### src/rtl/alu_pkg.sv
// Shared definitions for the ALU result stage: opcodes, buffer FSM states,
// per-entry side-band fields and the parity-checked opcode decode.
package alu_pkg;

  localparam int OP_W = 4;

  typedef enum logic [OP_W-1:0] {
    OP_AND     = 4'd0,
    OP_XOR     = 4'd1,
    OP_ADD     = 4'd2,
    OP_MUL     = 4'd3,
    OP_ABSDIFF = 4'd4,
    OP_DIV     = 4'd5
  } alu_op_e;

  typedef enum logic [1:0] {
    ST_EMPTY,
    ST_ONE,
    ST_FULL
  } state_t;

  // Side-band fields travelling with each result word.
  typedef struct packed {
    logic            invalid;
    logic [OP_W-1:0] op;
    logic            par_err;
  } entry_meta_t;

  // Only the arithmetic ops carry a meaningful ALU parity flag.
  function automatic logic is_par_op(input logic [OP_W-1:0] op);
    return op inside {OP_ADD, OP_MUL, OP_ABSDIFF, OP_DIV};
  endfunction

endpackage

### src/rtl/alu_sat_counter.sv
// Saturating up-counter with a synchronous clear that beats a same-cycle increment.
module alu_sat_counter #(
  parameter int CNT_W = 16
) (
  input  logic             clk,
  input  logic             rst_n,
  input  logic             inc,
  input  logic             clr,
  output logic [CNT_W-1:0] cnt
);

  // Count up, stick at all-ones, clear on request.
  always_ff @(posedge clk or negedge rst_n) begin
    if (!rst_n) begin
      // NOTE: sequential state is assigned with <= so every flop samples pre-edge values.
      cnt <= '0;
    end else if (clr) begin
      cnt <= '0;
    end else if (inc && (cnt != '1)) begin
      cnt <= cnt + CNT_W'(1);
    end
  end

endmodule

### src/rtl/alu_result_stage.sv
// Registered output stage behind the combinational ALU: a 2-entry skid buffer
// (head + skid) with parity re-check and saturating statistics counters.
// in_ready depends on registered state only, so out_ready never reaches it.
module alu_result_stage
  import alu_pkg::*;
#(
  parameter int WIDTH        = 8,
  parameter int CNT_W        = 16,
  parameter bit DROP_INVALID = 1'b0
) (
  input  logic               clk,
  input  logic               rst_n,
  input  logic               in_valid,
  output logic               in_ready,
  input  logic [2*WIDTH-1:0] in_data,
  input  logic               in_oddpar,
  input  logic               in_invalid,
  input  logic [OP_W-1:0]    in_op,
  output logic               out_valid,
  input  logic               out_ready,
  output logic [2*WIDTH-1:0] out_data,
  output logic               out_invalid,
  output logic [OP_W-1:0]    out_op,
  output logic               out_par_err,
  input  logic               clr,
  output logic [CNT_W-1:0]   res_cnt,
  output logic [CNT_W-1:0]   inv_cnt,
  output logic               sticky_err
);

  localparam int DW = 2 * WIDTH;

  state_t      state_q, state_d;
  logic [DW-1:0] head_data_q, skid_data_q;
  entry_meta_t head_meta_q, skid_meta_q, in_meta;

  logic in_fire, out_fire, store, par_err;
  logic load_head_in, load_head_skid, load_skid;

  assign in_ready  = (state_q != ST_FULL);
  assign out_valid = (state_q != ST_EMPTY);
  assign in_fire   = in_valid & in_ready;
  assign out_fire  = out_valid & out_ready;

  // ALU parity flag must equal the XNOR-reduction of the result for checked ops.
  assign par_err = is_par_op(in_op) & (in_oddpar != ~^in_data);

  // Dropped entries still count as accepted by the handshake but never occupy storage.
  assign store = in_fire & ~(DROP_INVALID & in_invalid);

  assign in_meta = '{invalid: in_invalid, op: in_op, par_err: par_err};

  // Next-state and load-enable decode for the head/skid pair.
  always_comb begin
    // NOTE: every output of this block gets a default first, so no latches are inferred.
    state_d        = state_q;
    load_head_in   = 1'b0;
    load_head_skid = 1'b0;
    load_skid      = 1'b0;
    unique case (state_q)
      ST_EMPTY: begin
        if (store) begin
          load_head_in = 1'b1;
          state_d      = ST_ONE;
        end
      end
      ST_ONE: begin
        if (store && out_fire) begin
          load_head_in = 1'b1;
        end else if (store) begin
          load_skid = 1'b1;
          state_d   = ST_FULL;
        end else if (out_fire) begin
          state_d = ST_EMPTY;
        end
      end
      ST_FULL: begin
        // in_ready is low here, so only the drain side can move.
        if (out_fire) begin
          load_head_skid = 1'b1;
          state_d        = ST_ONE;
        end
      end
      default: state_d = ST_EMPTY;
    endcase
  end

  // Buffer occupancy register.
  always_ff @(posedge clk or negedge rst_n) begin
    if (!rst_n) state_q <= ST_EMPTY;
    else        state_q <= state_d;
  end

  // Head and skid data registers; head always holds the oldest entry.
  always_ff @(posedge clk or negedge rst_n) begin
    if (!rst_n) begin
      // NOTE: storage is reset too, so outputs read as zero after reset and no stale entry survives.
      head_data_q <= '0;
      head_meta_q <= '0;
      skid_data_q <= '0;
      skid_meta_q <= '0;
    end else begin
      if (load_head_in) begin
        head_data_q <= in_data;
        head_meta_q <= in_meta;
      end else if (load_head_skid) begin
        head_data_q <= skid_data_q;
        head_meta_q <= skid_meta_q;
      end
      if (load_skid) begin
        skid_data_q <= in_data;
        skid_meta_q <= in_meta;
      end
    end
  end

  assign out_data    = head_data_q;
  assign out_invalid = head_meta_q.invalid;
  assign out_op      = head_meta_q.op;
  assign out_par_err = head_meta_q.par_err;

  // Sticky parity-error flag: set by any accepted mismatch, even a dropped one.
  always_ff @(posedge clk or negedge rst_n) begin
    if (!rst_n)                  sticky_err <= 1'b0;
    else if (clr)                sticky_err <= 1'b0;
    else if (in_fire && par_err) sticky_err <= 1'b1;
  end

  alu_sat_counter #(.CNT_W(CNT_W)) u_res_cnt (
    .clk   (clk),
    .rst_n (rst_n),
    .inc   (store),
    .clr   (clr),
    .cnt   (res_cnt)
  );

  alu_sat_counter #(.CNT_W(CNT_W)) u_inv_cnt (
    .clk   (clk),
    .rst_n (rst_n),
    .inc   (in_fire & in_invalid),
    .clr   (clr),
    .cnt   (inv_cnt)
  );

endmodule
### config.mk
export PLATFORM = asap7
export DESIGN_NAME = alu_result_stage
export DESIGN_NICKNAME = d
export VERILOG_FILES = /design/src/rtl/alu_pkg.sv /design/src/rtl/alu_sat_counter.sv /design/src/rtl/alu_result_stage.sv
export SDC_FILE = /design/constraint.sdc
export NUM_CORES = 1
export LEC_CHECK = 0
export ABC_CLOCK_PERIOD_IN_PS = 280
export BUFFER_PORTS_ARGS = -buffer_cell BUFx4_ASAP7_75t_R
export CAP_MARGIN = 5
export CELL_PAD_IN_SITES_DETAIL_PLACEMENT = 1
export CELL_PAD_IN_SITES_GLOBAL_PLACEMENT = 1
export CORE_UTILIZATION = 46
export CORNER = BC
export DETAILED_ROUTE_END_ITERATION = 10
export GPL_ROUTABILITY_DRIVEN = 0
export HOLD_SLACK_MARGIN = 6.0
export PLACE_DENSITY_LB_ADDON = 0.1
export SLEW_MARGIN = 20
export SYNTH_ARGS = -nofsm -noshare
export SYNTH_HDL_FRONTEND = slang
export SYNTH_SLANG_ARGS = --single-unit
### constraint.sdc
# times in ps, capacitances in fF
create_clock -name clk -period 280 [get_ports clk]
set_clock_uncertainty 15 [all_clocks]
set_input_delay 84 -clock clk [delete_from_list [all_inputs] [get_ports clk]]
set_output_delay 84 -clock clk [all_outputs]
set_load 2 [all_outputs]
==> run_results.csv, run 1 <==
group,metric,value,unit
grt,grt_pass1_vias,4126,
pwr,p_per_area,15900,nW/um2
yosys,yosysWarnings,1,
timing,relSlewSlack,0.532,
die,die_x,13.5,um
clock_tree,clock_latency,47,ps
grt,grt_max_degree,80,
timing,finalSetupViolCount,0,
layout,final_nets,605,
grt,grt_usage,0.0817,
layout,utilization,0.592,
pwr,p_comb_frac,0.355,
grt,grt-ovfl-total,0,
status,status,"finished, final reports clean",
yosys,async_reset_ff_frac,1.00,
drt,drc_errors,0,
pwr,p_sw,0.000391,W
yosys,synth.most_common_cell,"DFFASRHQNx1",
drt,drt-pass1-iter-count,3,
grt,grt_pass1_wl,1900,um
setup_path,critPathMaxFanout,5,
setup_path,r2r-end,"u_res_cnt.cnt[11]",
clock_tree,cts-resized-gates,0,
setup_path,cp_data_arrival_time,164,ps
placed_design,hpwl,859,um
pwr,swShare,0.320,
worst_hold_path,hold_class,"reg -> reg",
layout,drive_above_1_share,0.321,
die,initial_core_util,0.468,
setup_path,cp.required,181,ps
clock_tree,hold_buffers,0,
timing,hold_viol,0,
placed_design,place_ws,-3.42,ps
timing,setup_slack,17.1,ps
placed_design,portBuffers,83,
timing,tightestPinTransition,150,ps
drt,vias,4144,
layout,area_delta_synth_final,26.6,%
setup_path,reg2regPathDepth,6,
clock_tree,cts.sinks,79,
yosys,syn_inst,408,
clock_tree,cts_buffer_depth,2,
drt,wl_m2,454,um
clock_tree,cts_tree,"built",
clock_tree,clkTransAtPathRegs,18,ps
pwr,p_leak,37.3,nW
drt,wl_m3,570,um
setup_path,cp_cell_sequence,"INVx1, NAND2x1, BUFx4",
setup_path,crit_family,"flip-flops",
yosys,synth_area_leaders,"DFFASRHQNx1, AO21x1, AOI211x1",
layout,fill_cells,960,
yosys,synth_cell_types,31,
setup_path,path_class,"reg -> out",
setup_path,worst_setup_path_start_kind,"register",
timing,holdWs,28.5,ps
yosys,yosysTopAreaCell,"DFFASRHQNx1",
timing,fmax,3.80,GHz
die,die-area,182,um2
drt,wl_m4,76,um
die,rows,42,
pwr,p_int,0.000833,W
yosys,synth_common_cells,"DFFASRHQNx1, INVx1, AO21x1",
die,top_level_ports,84,
yosys,avgSynthCellArea,0.149,um2
die,fp.dieH,13.5,um
timing,post-route-period-util,0.939,
pwr,peakVddDrop,6.42,mV
setup_path,cp-end-kind,"output pin",
pwr,p_clk_frac,0.225,
drt,viasPerCell,6.22,
clock_tree,htreeDepth,3,
setup_path,max_stage_delay,53,ps
setup_path,critPathCapture,"in_ready",
setup_path,r2r_start,"state_q[1]",
yosys,ys_ff_latch,79,
drt,drt_iter0_drc,89,
clock_tree,postCtsSetupBuffers,0,
yosys,netlist_area,60.7,um2
pwr,seq_power_share,0.419,
timing,maxSlewViolCount,0,
clock_tree,cts-root-buf,"BUFx4",
yosys,yosysSeqAreaShare,0.493,
yosys,yosys_most_used_dff,"DFFASRHQNx1",
drt,routed_wl,1160,um
layout,n_antenna_cell,0,
setup_path,ff2ff_setup_slack,26,ps
timing,setup_tns,0,ps
die,coreArea,130,um2
setup_path,critical_path_buf_inv_count,2,
timing,period_minus_slack,263,ps
clock_tree,cts_made_buffers,9,
setup_path,worstSetupStartpoint,"state_q[1]",
timing,rsz0062_at_grt,"no",
flow_run,cap_viol_max_count,0,
drt,ant_nets,0,
yosys,yosysTopAreaCellShare,0.493,
setup_path,cp.depth,3,
setup_path,slowest_stage,"DFFASRHQNx1",
drt,wire_per_inst,1.74,um
## placed cells by master, fill, tap and decap left out
cell / synthesis / final
BUFx4: 0 / 92
DFFASRHQNx1: 79 / 79
TIEHIx1: 1 / 79
INVx1: 63 / 63
AO21x1: 49 / 49
AND2x2: 30 / 30
NOR2x1: 28 / 28
AND3x1: 22 / 22
AOI211x1: 22 / 22
NAND2x1: 20 / 20
XNOR2x2: 19 / 19
BUFx3: 0 / 14
OR2x2: 9 / 9
OR3x1: 8 / 8
OR4x1: 7 / 7
OR5x1: 5 / 5
OAI21x1: 5 / 5
OA211x2: 3 / 3
XOR2x2: 3 / 3
BUFx2: 17 / 3
BUFx8: 0 / 3
NOR3x1: 2 / 2
AO22x1: 2 / 2
OR4x2: 2 / 2
OR3x4: 2 / 2
AOI21x1: 2 / 2
BUFx6f: 1 / 2
AO211x2: 1 / 1
AND3x2: 1 / 1
XNOR2x1: 1 / 1
AND2x4: 1 / 1
OR2x4: 1 / 1
AO31x2: 1 / 1
AO32x1: 1 / 1
## metrics by stage
stage / total power (W) / instance area (um2) / cells
2_1_floorplan: 0.000827 / 64.1 / 486
3_3_place_gp: 0.000954 / 75.2 / 651
3_5_place_dp: 0.000960 / 75.2 / 651
4_1_cts: 0.00123 / 76.8 / 666
5_1_grt: 0.00127 / 76.8 / 666
6_report: 0.00122 / 76.8 / 666
## how the worst min path moves through the flow
stage	startpoint	to	slack (ps)	cells after the start
finish	u_res_cnt.cnt[15]	u_res_cnt.cnt[15]	28	1
global route	out_ready	state_q[1]	30	2
CTS	u_res_cnt.cnt[15]	u_res_cnt.cnt[15]	29	1
detailed placement	u_res_cnt.cnt[15]	u_res_cnt.cnt[15]	29	1
global placement	u_res_cnt.cnt[15]	u_res_cnt.cnt[15]	27	1
floorplan	u_res_cnt.cnt[15]	u_res_cnt.cnt[15]	25	1
## power by group through the flow
stage | Combinational (W) | Clock [W] | Sequential, W
final | 0.000435 | 0.000276 | 0.000513
after global routing | 0.000459 | 0.000292 | 0.000519
after CTS | 0.000439 | 0.000279 | 0.000514
after detailed placement | 0.000437 | 0 | 0.000523
after global placement | 0.000433 | 0 | 0.000521
after floorplan | 0.000312 | 0 | 0.000515
## registers in the layout, indices dropped and copies added (netlist names)
signal,flops
out_data,16
skid_data_q,16
u_inv_cnt.cnt,16
u_res_cnt.cnt,16
skid_meta_q,6
out_op,4
state_q,2
out_invalid,1
out_par_err,1
sticky_err,1
## cells by family after synthesis
| family | count (synthesis) | synth area share |
|---|---|---|
| compound gates | 86 | 0.167 |
| xor+xnor | 23 | 0.0610 |
| buf+inv | 81 | 0.0682 |
| flops | 79 | 0.493 |
| other cells | 1 | 0.000721 |
| simple gates | 138 | 0.209 |
## per-layer routing
layer,GRT usage,share of wire,vias to the layer above
M1,-,-,1589
M2,0.179,0.39,2302
M3,0.164,0.49,188
M4,0.0214,0.066,65
M5,0.0367,0.048,0
M6,0,0,0
M7,0,0,-
## cell type report
class / instances / area [um2] / share of cell area
clock buffers: 15 / 1.66 / 0.0216
tie cells: 79 / 3.46 / 0.0450
inverters: 63 / 2.76 / 0.0359
repair buffers: 99 / 9.99 / 0.130
multi-input cells: 247 / 26.6 / 0.346
flip-flops and latches: 79 / 29.9 / 0.390
well taps: 84 / 2.45 / 0.0319
Note: power is estimated with default switching activity, not from simulation.
==> inputs of run 2 (changes only) <==
--- a/config.mk
+++ b/config.mk
@@ -14,9 +14,11 @@
 export CORNER = BC
 export DETAILED_ROUTE_END_ITERATION = 10
 export GPL_ROUTABILITY_DRIVEN = 0
+export GPL_TIMING_DRIVEN = 0
 export HOLD_SLACK_MARGIN = 6.0
 export PLACE_DENSITY_LB_ADDON = 0.1
 export SLEW_MARGIN = 20
 export SYNTH_ARGS = -nofsm -noshare
 export SYNTH_HDL_FRONTEND = slang
 export SYNTH_SLANG_ARGS = --single-unit
+export TNS_END_PERCENT = 50
==> run 2 against run 1 <==
Hold slack worse by 0.75 ps. Clock-buffer cell count unchanged. Register-to-register slack worse by 2 ps. Design area down 0.23%. Maximum frequency up 0.41%. Sequential share of layout area up 0.089 points.
==> run_results.csv, run 2 (synthesized netlist as in run 1, its figures left out) <==
group,metric,value,unit
placed_design,hpwl,875,um
layout,drive_above_1_share,0.324,
setup_path,worst_setup_path_start_kind,"register",
die,fp.dieH,13.5,um
timing,setup_tns,0,ps
layout,final_nets,607,
timing,tightestPinTransition,156,ps
drt,drt-pass1-iter-count,3,
die,die-area,182,um2
pwr,peakVddDrop,5.57,mV
layout,multiInputGateArea,26.6,um2
setup_path,cp.required,181,ps
timing,period_minus_slack,262,ps
worst_hold_path,hold_class,"reg -> reg",
grt,grt_max_degree,80,
timing,hold_viol,0,
layout,final_common_cell,"BUFx4",
die,rows,42,
setup_path,path_class,"reg -> out",
placed_design,dp.cells,653,
die,top_level_ports,84,
die,die_x,13.5,um
layout,seqCellArea,29.9,um2
timing,holdWs,27.7,ps
clock_tree,cts-root-buf,"BUFx4",
layout,fill_cells,959,
clock_tree,htreeDepth,3,
layout,final_cell_mix,"BUFx4, DFFASRHQNx1, TIEHIx1",
drt,wl_m3,584,um
flow_run,cap_viol_max_count,0,
drt,routed_wl,1220,um
timing,maxSlewViolCount,0,
setup_path,ff2ff_setup_slack,24,ps
grt,grt_usage,0.0852,
layout,n_antenna_cell,0,
drt,wl_m4,77,um
drt,wire_per_inst,1.82,um
drt,wl_m2,495,um
die,initial_core_util,0.468,
die,coreArea,130,um2
pwr,p_leak,36.9,nW
clock_tree,hold_buffers,0,
timing,finalSetupViolCount,0,
layout,instances_no_fill,668,
timing,post-route-period-util,0.935,
setup_path,cp_data_arrival_time,163,ps
drt,viasPerCell,6.25,
drt,vias,4176,
clock_tree,cts_buffer_depth,2,
drt,ant_nets,0,
placed_design,portBuffers,83,
timing,fmax,3.82,GHz
grt,grt_pass1_wl,1980,um
grt,grt_pass1_vias,4203,
setup_path,critPathMaxFanout,5,
pwr,p_per_area,15900,nW/um2
clock_tree,clkTransAtPathRegs,17,ps
clock_tree,cts_made_buffers,9,
clock_tree,postCtsSetupBuffers,0,
timing,rsz0062_at_grt,"no",
drt,drc_errors,0,
timing,relSlewSlack,0.511,
clock_tree,cts_tree,"built",
drt,drt_iter0_drc,82,
clock_tree,clock_latency,47,ps
setup_path,cp-end-kind,"output pin",
status,status,"finished, final reports clean",
layout,area_delta_synth_final,26.3,%
grt,grt-ovfl-total,0,
clock_tree,cts-resized-gates,0,
clock_tree,cts.sinks,79,
## run 2: cell count changes in the layout (fill, tap and decap cells not counted), sizes merged
cell | previous run | this run
BUF | 114 | 116
## run 2: final timing paths
kind / start / end / cells after the start
max: state_q[1] / in_ready / 3
min reg2reg: u_res_cnt.cnt[15] / u_res_cnt.cnt[15] / 1
min: u_res_cnt.cnt[15] / u_res_cnt.cnt[15] / 1
max in group asynchronous: rst_n / u_res_cnt.cnt[6] / 1
max reg2reg: u_res_cnt.cnt[0] / u_res_cnt.cnt[11] / 6
min in group asynchronous: rst_n / out_data[14] / 1
## run 2: power by group
part,switching [W],internal (W),total (W)
Sequential,0.0000659,0.000448,0.000514
Clock,0.000138,0.000135,0.000273
Combinational,0.000189,0.000244,0.000433
Total,0.000394,0.000826,0.00122
## run 2: per-layer routing
metal	global-route usage	part of all wire
M2	0.198	0.41
M3	0.163	0.48
M4	0.0232	0.063
M5	0.0358	0.050
M6	0	0
M7	0	0
## run 2: layout make-up
class / count / area share
Multi-Input combinational cell: 247 / 0.347
Sequential cell: 79 / 0.391
Tap cell: 84 / 0.0320
Buffer: 18 / 0.0181
Timing Repair Buffer: 83 / 0.111
Clock buffer: 15 / 0.0211
Tie cell: 79 / 0.0451
Inverter: 63 / 0.0360
## run 2: per-stage QoR
| step | instance area [um2] | total power, W | utilization | setup WS (ps) |
|---|---|---|---|---|
| after floorplan | 64.1 | 0.000827 | - | 24.3 |
| after global placement | 75.0 | 0.000954 | 0.578 | -3.24 |
| after detailed placement | 75.0 | 0.000959 | 0.578 | -6.29 |
| after CTS | 76.6 | 0.00123 | 0.590 | 16.1 |
| after global routing | 76.6 | 0.00127 | 0.590 | 9.04 |
| final | 76.6 | 0.00122 | 0.590 | 18.2 |
## run 2: worst max-delay path: stages (launching register included)
cell and delay (ps):
DFFASRHQNx1 53, INVx1 22, NAND2x1 18, BUFx4 22
==> inputs of run 3 (changes only) <==
--- a/config.mk
+++ b/config.mk
@@ -6,13 +6,13 @@
 export NUM_CORES = 1
 export LEC_CHECK = 0
 export ABC_CLOCK_PERIOD_IN_PS = 280
-export BUFFER_PORTS_ARGS = -buffer_cell BUFx4_ASAP7_75t_R
 export CAP_MARGIN = 5
 export CELL_PAD_IN_SITES_DETAIL_PLACEMENT = 1
 export CELL_PAD_IN_SITES_GLOBAL_PLACEMENT = 1
-export CORE_UTILIZATION = 46
+export CORE_UTILIZATION = 51
 export CORNER = BC
 export DETAILED_ROUTE_END_ITERATION = 10
+export DONT_BUFFER_PORTS = 1
 export GPL_ROUTABILITY_DRIVEN = 0
 export GPL_TIMING_DRIVEN = 0
 export HOLD_SLACK_MARGIN = 6.0
@@ -21,4 +21,4 @@
 export SYNTH_ARGS = -nofsm -noshare
 export SYNTH_HDL_FRONTEND = slang
 export SYNTH_SLANG_ARGS = --single-unit
-export TNS_END_PERCENT = 50
+export TNS_END_PERCENT = 10
==> run 3 against run 2 <==
Critical path depth rose by 3. Register-to-register slack hardly changed. Via count fell by 5.4%. Clock power about the same. Global-route usage grew 0.83 points. Non-clock buffer count shrank 80. Clock-buffer cell count stayed put. Total power fell by 6.9%. Largest cell class unchanged.
==> run_results.csv, run 3 (synthesized netlist as in run 1, its figures left out) <==
group,metric,value,unit
setup_path,cp-end-kind,"register",
status,status,"finished, final reports clean",
drt,wl_m4,108,um
grt,grt_usage,0.0935,
clock_tree,cts-resized-gates,0,
layout,n_antenna_cell,0,
setup_path,cp_data_arrival_time,273,ps
setup_path,max_stage_delay,57,ps
grt,grt-ovfl-total,0,
pwr,p_per_area,16600,nW/um2
layout,area_delta_synth_final,12.5,%
setup_path,cp_cell_sequence,"OR5x1, OR5x1, BUFx6f, OR4x2, OAI21x1, OA211x2",
setup_path,reg2regPathDepth,6,
grt,grt_pass1_wl,1970,um
timing,maxSlewViolCount,0,
timing,fmax,3.92,GHz
timing,hold_viol,0,
timing,finalSetupViolCount,0,
setup_path,ff2ff_setup_slack,25,ps
clock_tree,cts_buffer_depth,2,
die,initial_core_util,0.518,
layout,drive_above_1_share,0.216,
drt,drc_errors,0,
drt,wire_per_inst,2.11,um
timing,tightestPinTransition,170,ps
setup_path,r2r-end,"u_res_cnt.cnt[11]",
drt,drt-pass1-iter-count,4,
pwr,peakVddDrop,9.36,mV
placed_design,place_area,66.4,um2
setup_path,critPathCapture,"u_res_cnt.cnt[11]",
drt,viasPerCell,6.77,
timing,period_minus_slack,255,ps
timing,setup_slack,25.0,ps
pwr,swShare,0.333,
pwr,p_comb_frac,0.307,
drt,routed_wl,1230,um
setup_path,cpMostUsedCell,"OR5x1",
timing,setup_tns,0,ps
clock_tree,clock_latency,47,ps
setup_path,path_class,"reg -> reg",
timing,post-route-period-util,0.911,
layout,final_nets,527,
die,top_level_ports,84,
clock_tree,htreeDepth,3,
clock_tree,cts_made_buffers,9,
pwr,p_clk_frac,0.238,
grt,grt_pass1_vias,3934,
clock_tree,clkTransAtPathRegs,16,ps
setup_path,r2r_start,"u_res_cnt.cnt[0]",
grt,grt_max_degree,51,
timing,relSlewSlack,0.470,
placed_design,hpwl,862,um
die,rows,40,
drt,wl_m2,472,um
layout,utilization,0.582,
die,die_x,12.9,um
setup_path,critPathMaxFanout,9,
setup_path,cp.required,298,ps
layout,design_area,68.3,um2
setup_path,slowest_stage,"DFFASRHQNx1",
worst_hold_path,hold_class,"in -> reg",
clock_tree,cts_tree,"built",
die,die-area,167,um2
setup_path,worstSetupStartpoint,"u_res_cnt.cnt[0]",
drt,vias,3952,
drt,wl_m3,592,um
timing,rsz0062_at_grt,"no",
die,fp.dieH,12.9,um
pwr,seq_power_share,0.454,
setup_path,worst_setup_path_start_kind,"register",
clock_tree,cts.sinks,79,
placed_design,portBuffers,0,
drt,ant_nets,0,
drt,drt_iter0_drc,63,
placed_design,place_ws,16.2,ps
clock_tree,cts-root-buf,"BUFx4",
die,coreArea,117,um2
layout,final_cell_mix,"DFFASRHQNx1, TIEHIx1, INVx1",
pwr,p_leak,29.8,nW
flow_run,cap_viol_max_count,0,
pwr,p_sw,0.000379,W
pwr,p_int,0.000757,W
[run 3: power groups by stage]
stage,clock network (W),logic [W],registers [W]
6_report,0.000271,0.000349,0.000516
5_1_grt,0.000287,0.000370,0.000521
4_1_cts,0.000275,0.000351,0.000516
3_5_place_dp,0,0.000340,0.000525
3_3_place_gp,0,0.000336,0.000522
2_1_floorplan,0,0.000312,0.000515
[run 3: cell type report]
| type | count | area (um2) |
|---|---|---|
| buffer | 18 | 1.39 |
| sequential | 79 | 29.9 |
| multi-input combinational | 247 | 26.6 |
| inverter | 63 | 2.76 |
| fill | 821 | 48.9 |
| tap | 80 | 2.33 |
| clock buffer | 15 | 1.62 |
| timing repair buffer | 3 | 0.219 |
| tie | 79 | 3.46 |
[run 3: critical path: cells and delay by family, from the launching register on]
family | cells | cell delay, ps
AOI/OAI and AO/OA | 2 | 30
and+or+nand+nor | 3 | 119
buffers and inverters | 1 | 17
DFF | 1 | 57
[run 3: per-stage QoR]
| step | cells | total power (W) | hold slack [ps] |
|---|---|---|---|
| floorplan | 486 | 0.000827 | 24.8 |
| global placement | 566 | 0.000858 | 26.4 |
| detailed placement | 566 | 0.000865 | 28.3 |
| CTS | 584 | 0.00114 | 12.2 |
| global route | 584 | 0.00118 | 10.6 |
| finish | 584 | 0.00114 | 13.9 |
[run 3: worst min-delay path by stage]
stage / to / cells after the start / start / slack (ps)
detailed placement: u_res_cnt.cnt[15] / 1 / u_res_cnt.cnt[15] / 28
CTS: u_res_cnt.cnt[15] / 1 / clr / 12
global route: u_res_cnt.cnt[15] / 1 / clr / 11
global placement: u_res_cnt.cnt[15] / 1 / u_res_cnt.cnt[15] / 26
floorplan: u_res_cnt.cnt[15] / 1 / u_res_cnt.cnt[15] / 25
finish: u_res_cnt.cnt[15] / 1 / clr / 14
[run 3: timing repair]
item,CTS,global route
hold endpoints to repair,50,0
setup buffers,0,0
hold buffers,3,0
[run 3: routing by layer]
layer	vias to the layer above	track usage	share of wire
M1	1433	-	-
M2	2224	0.213	0.38
M3	234	0.181	0.48
M4	61	0.0310	0.088
M5	0	0.0378	0.048
M6	0	0	0
M7	-	0	0
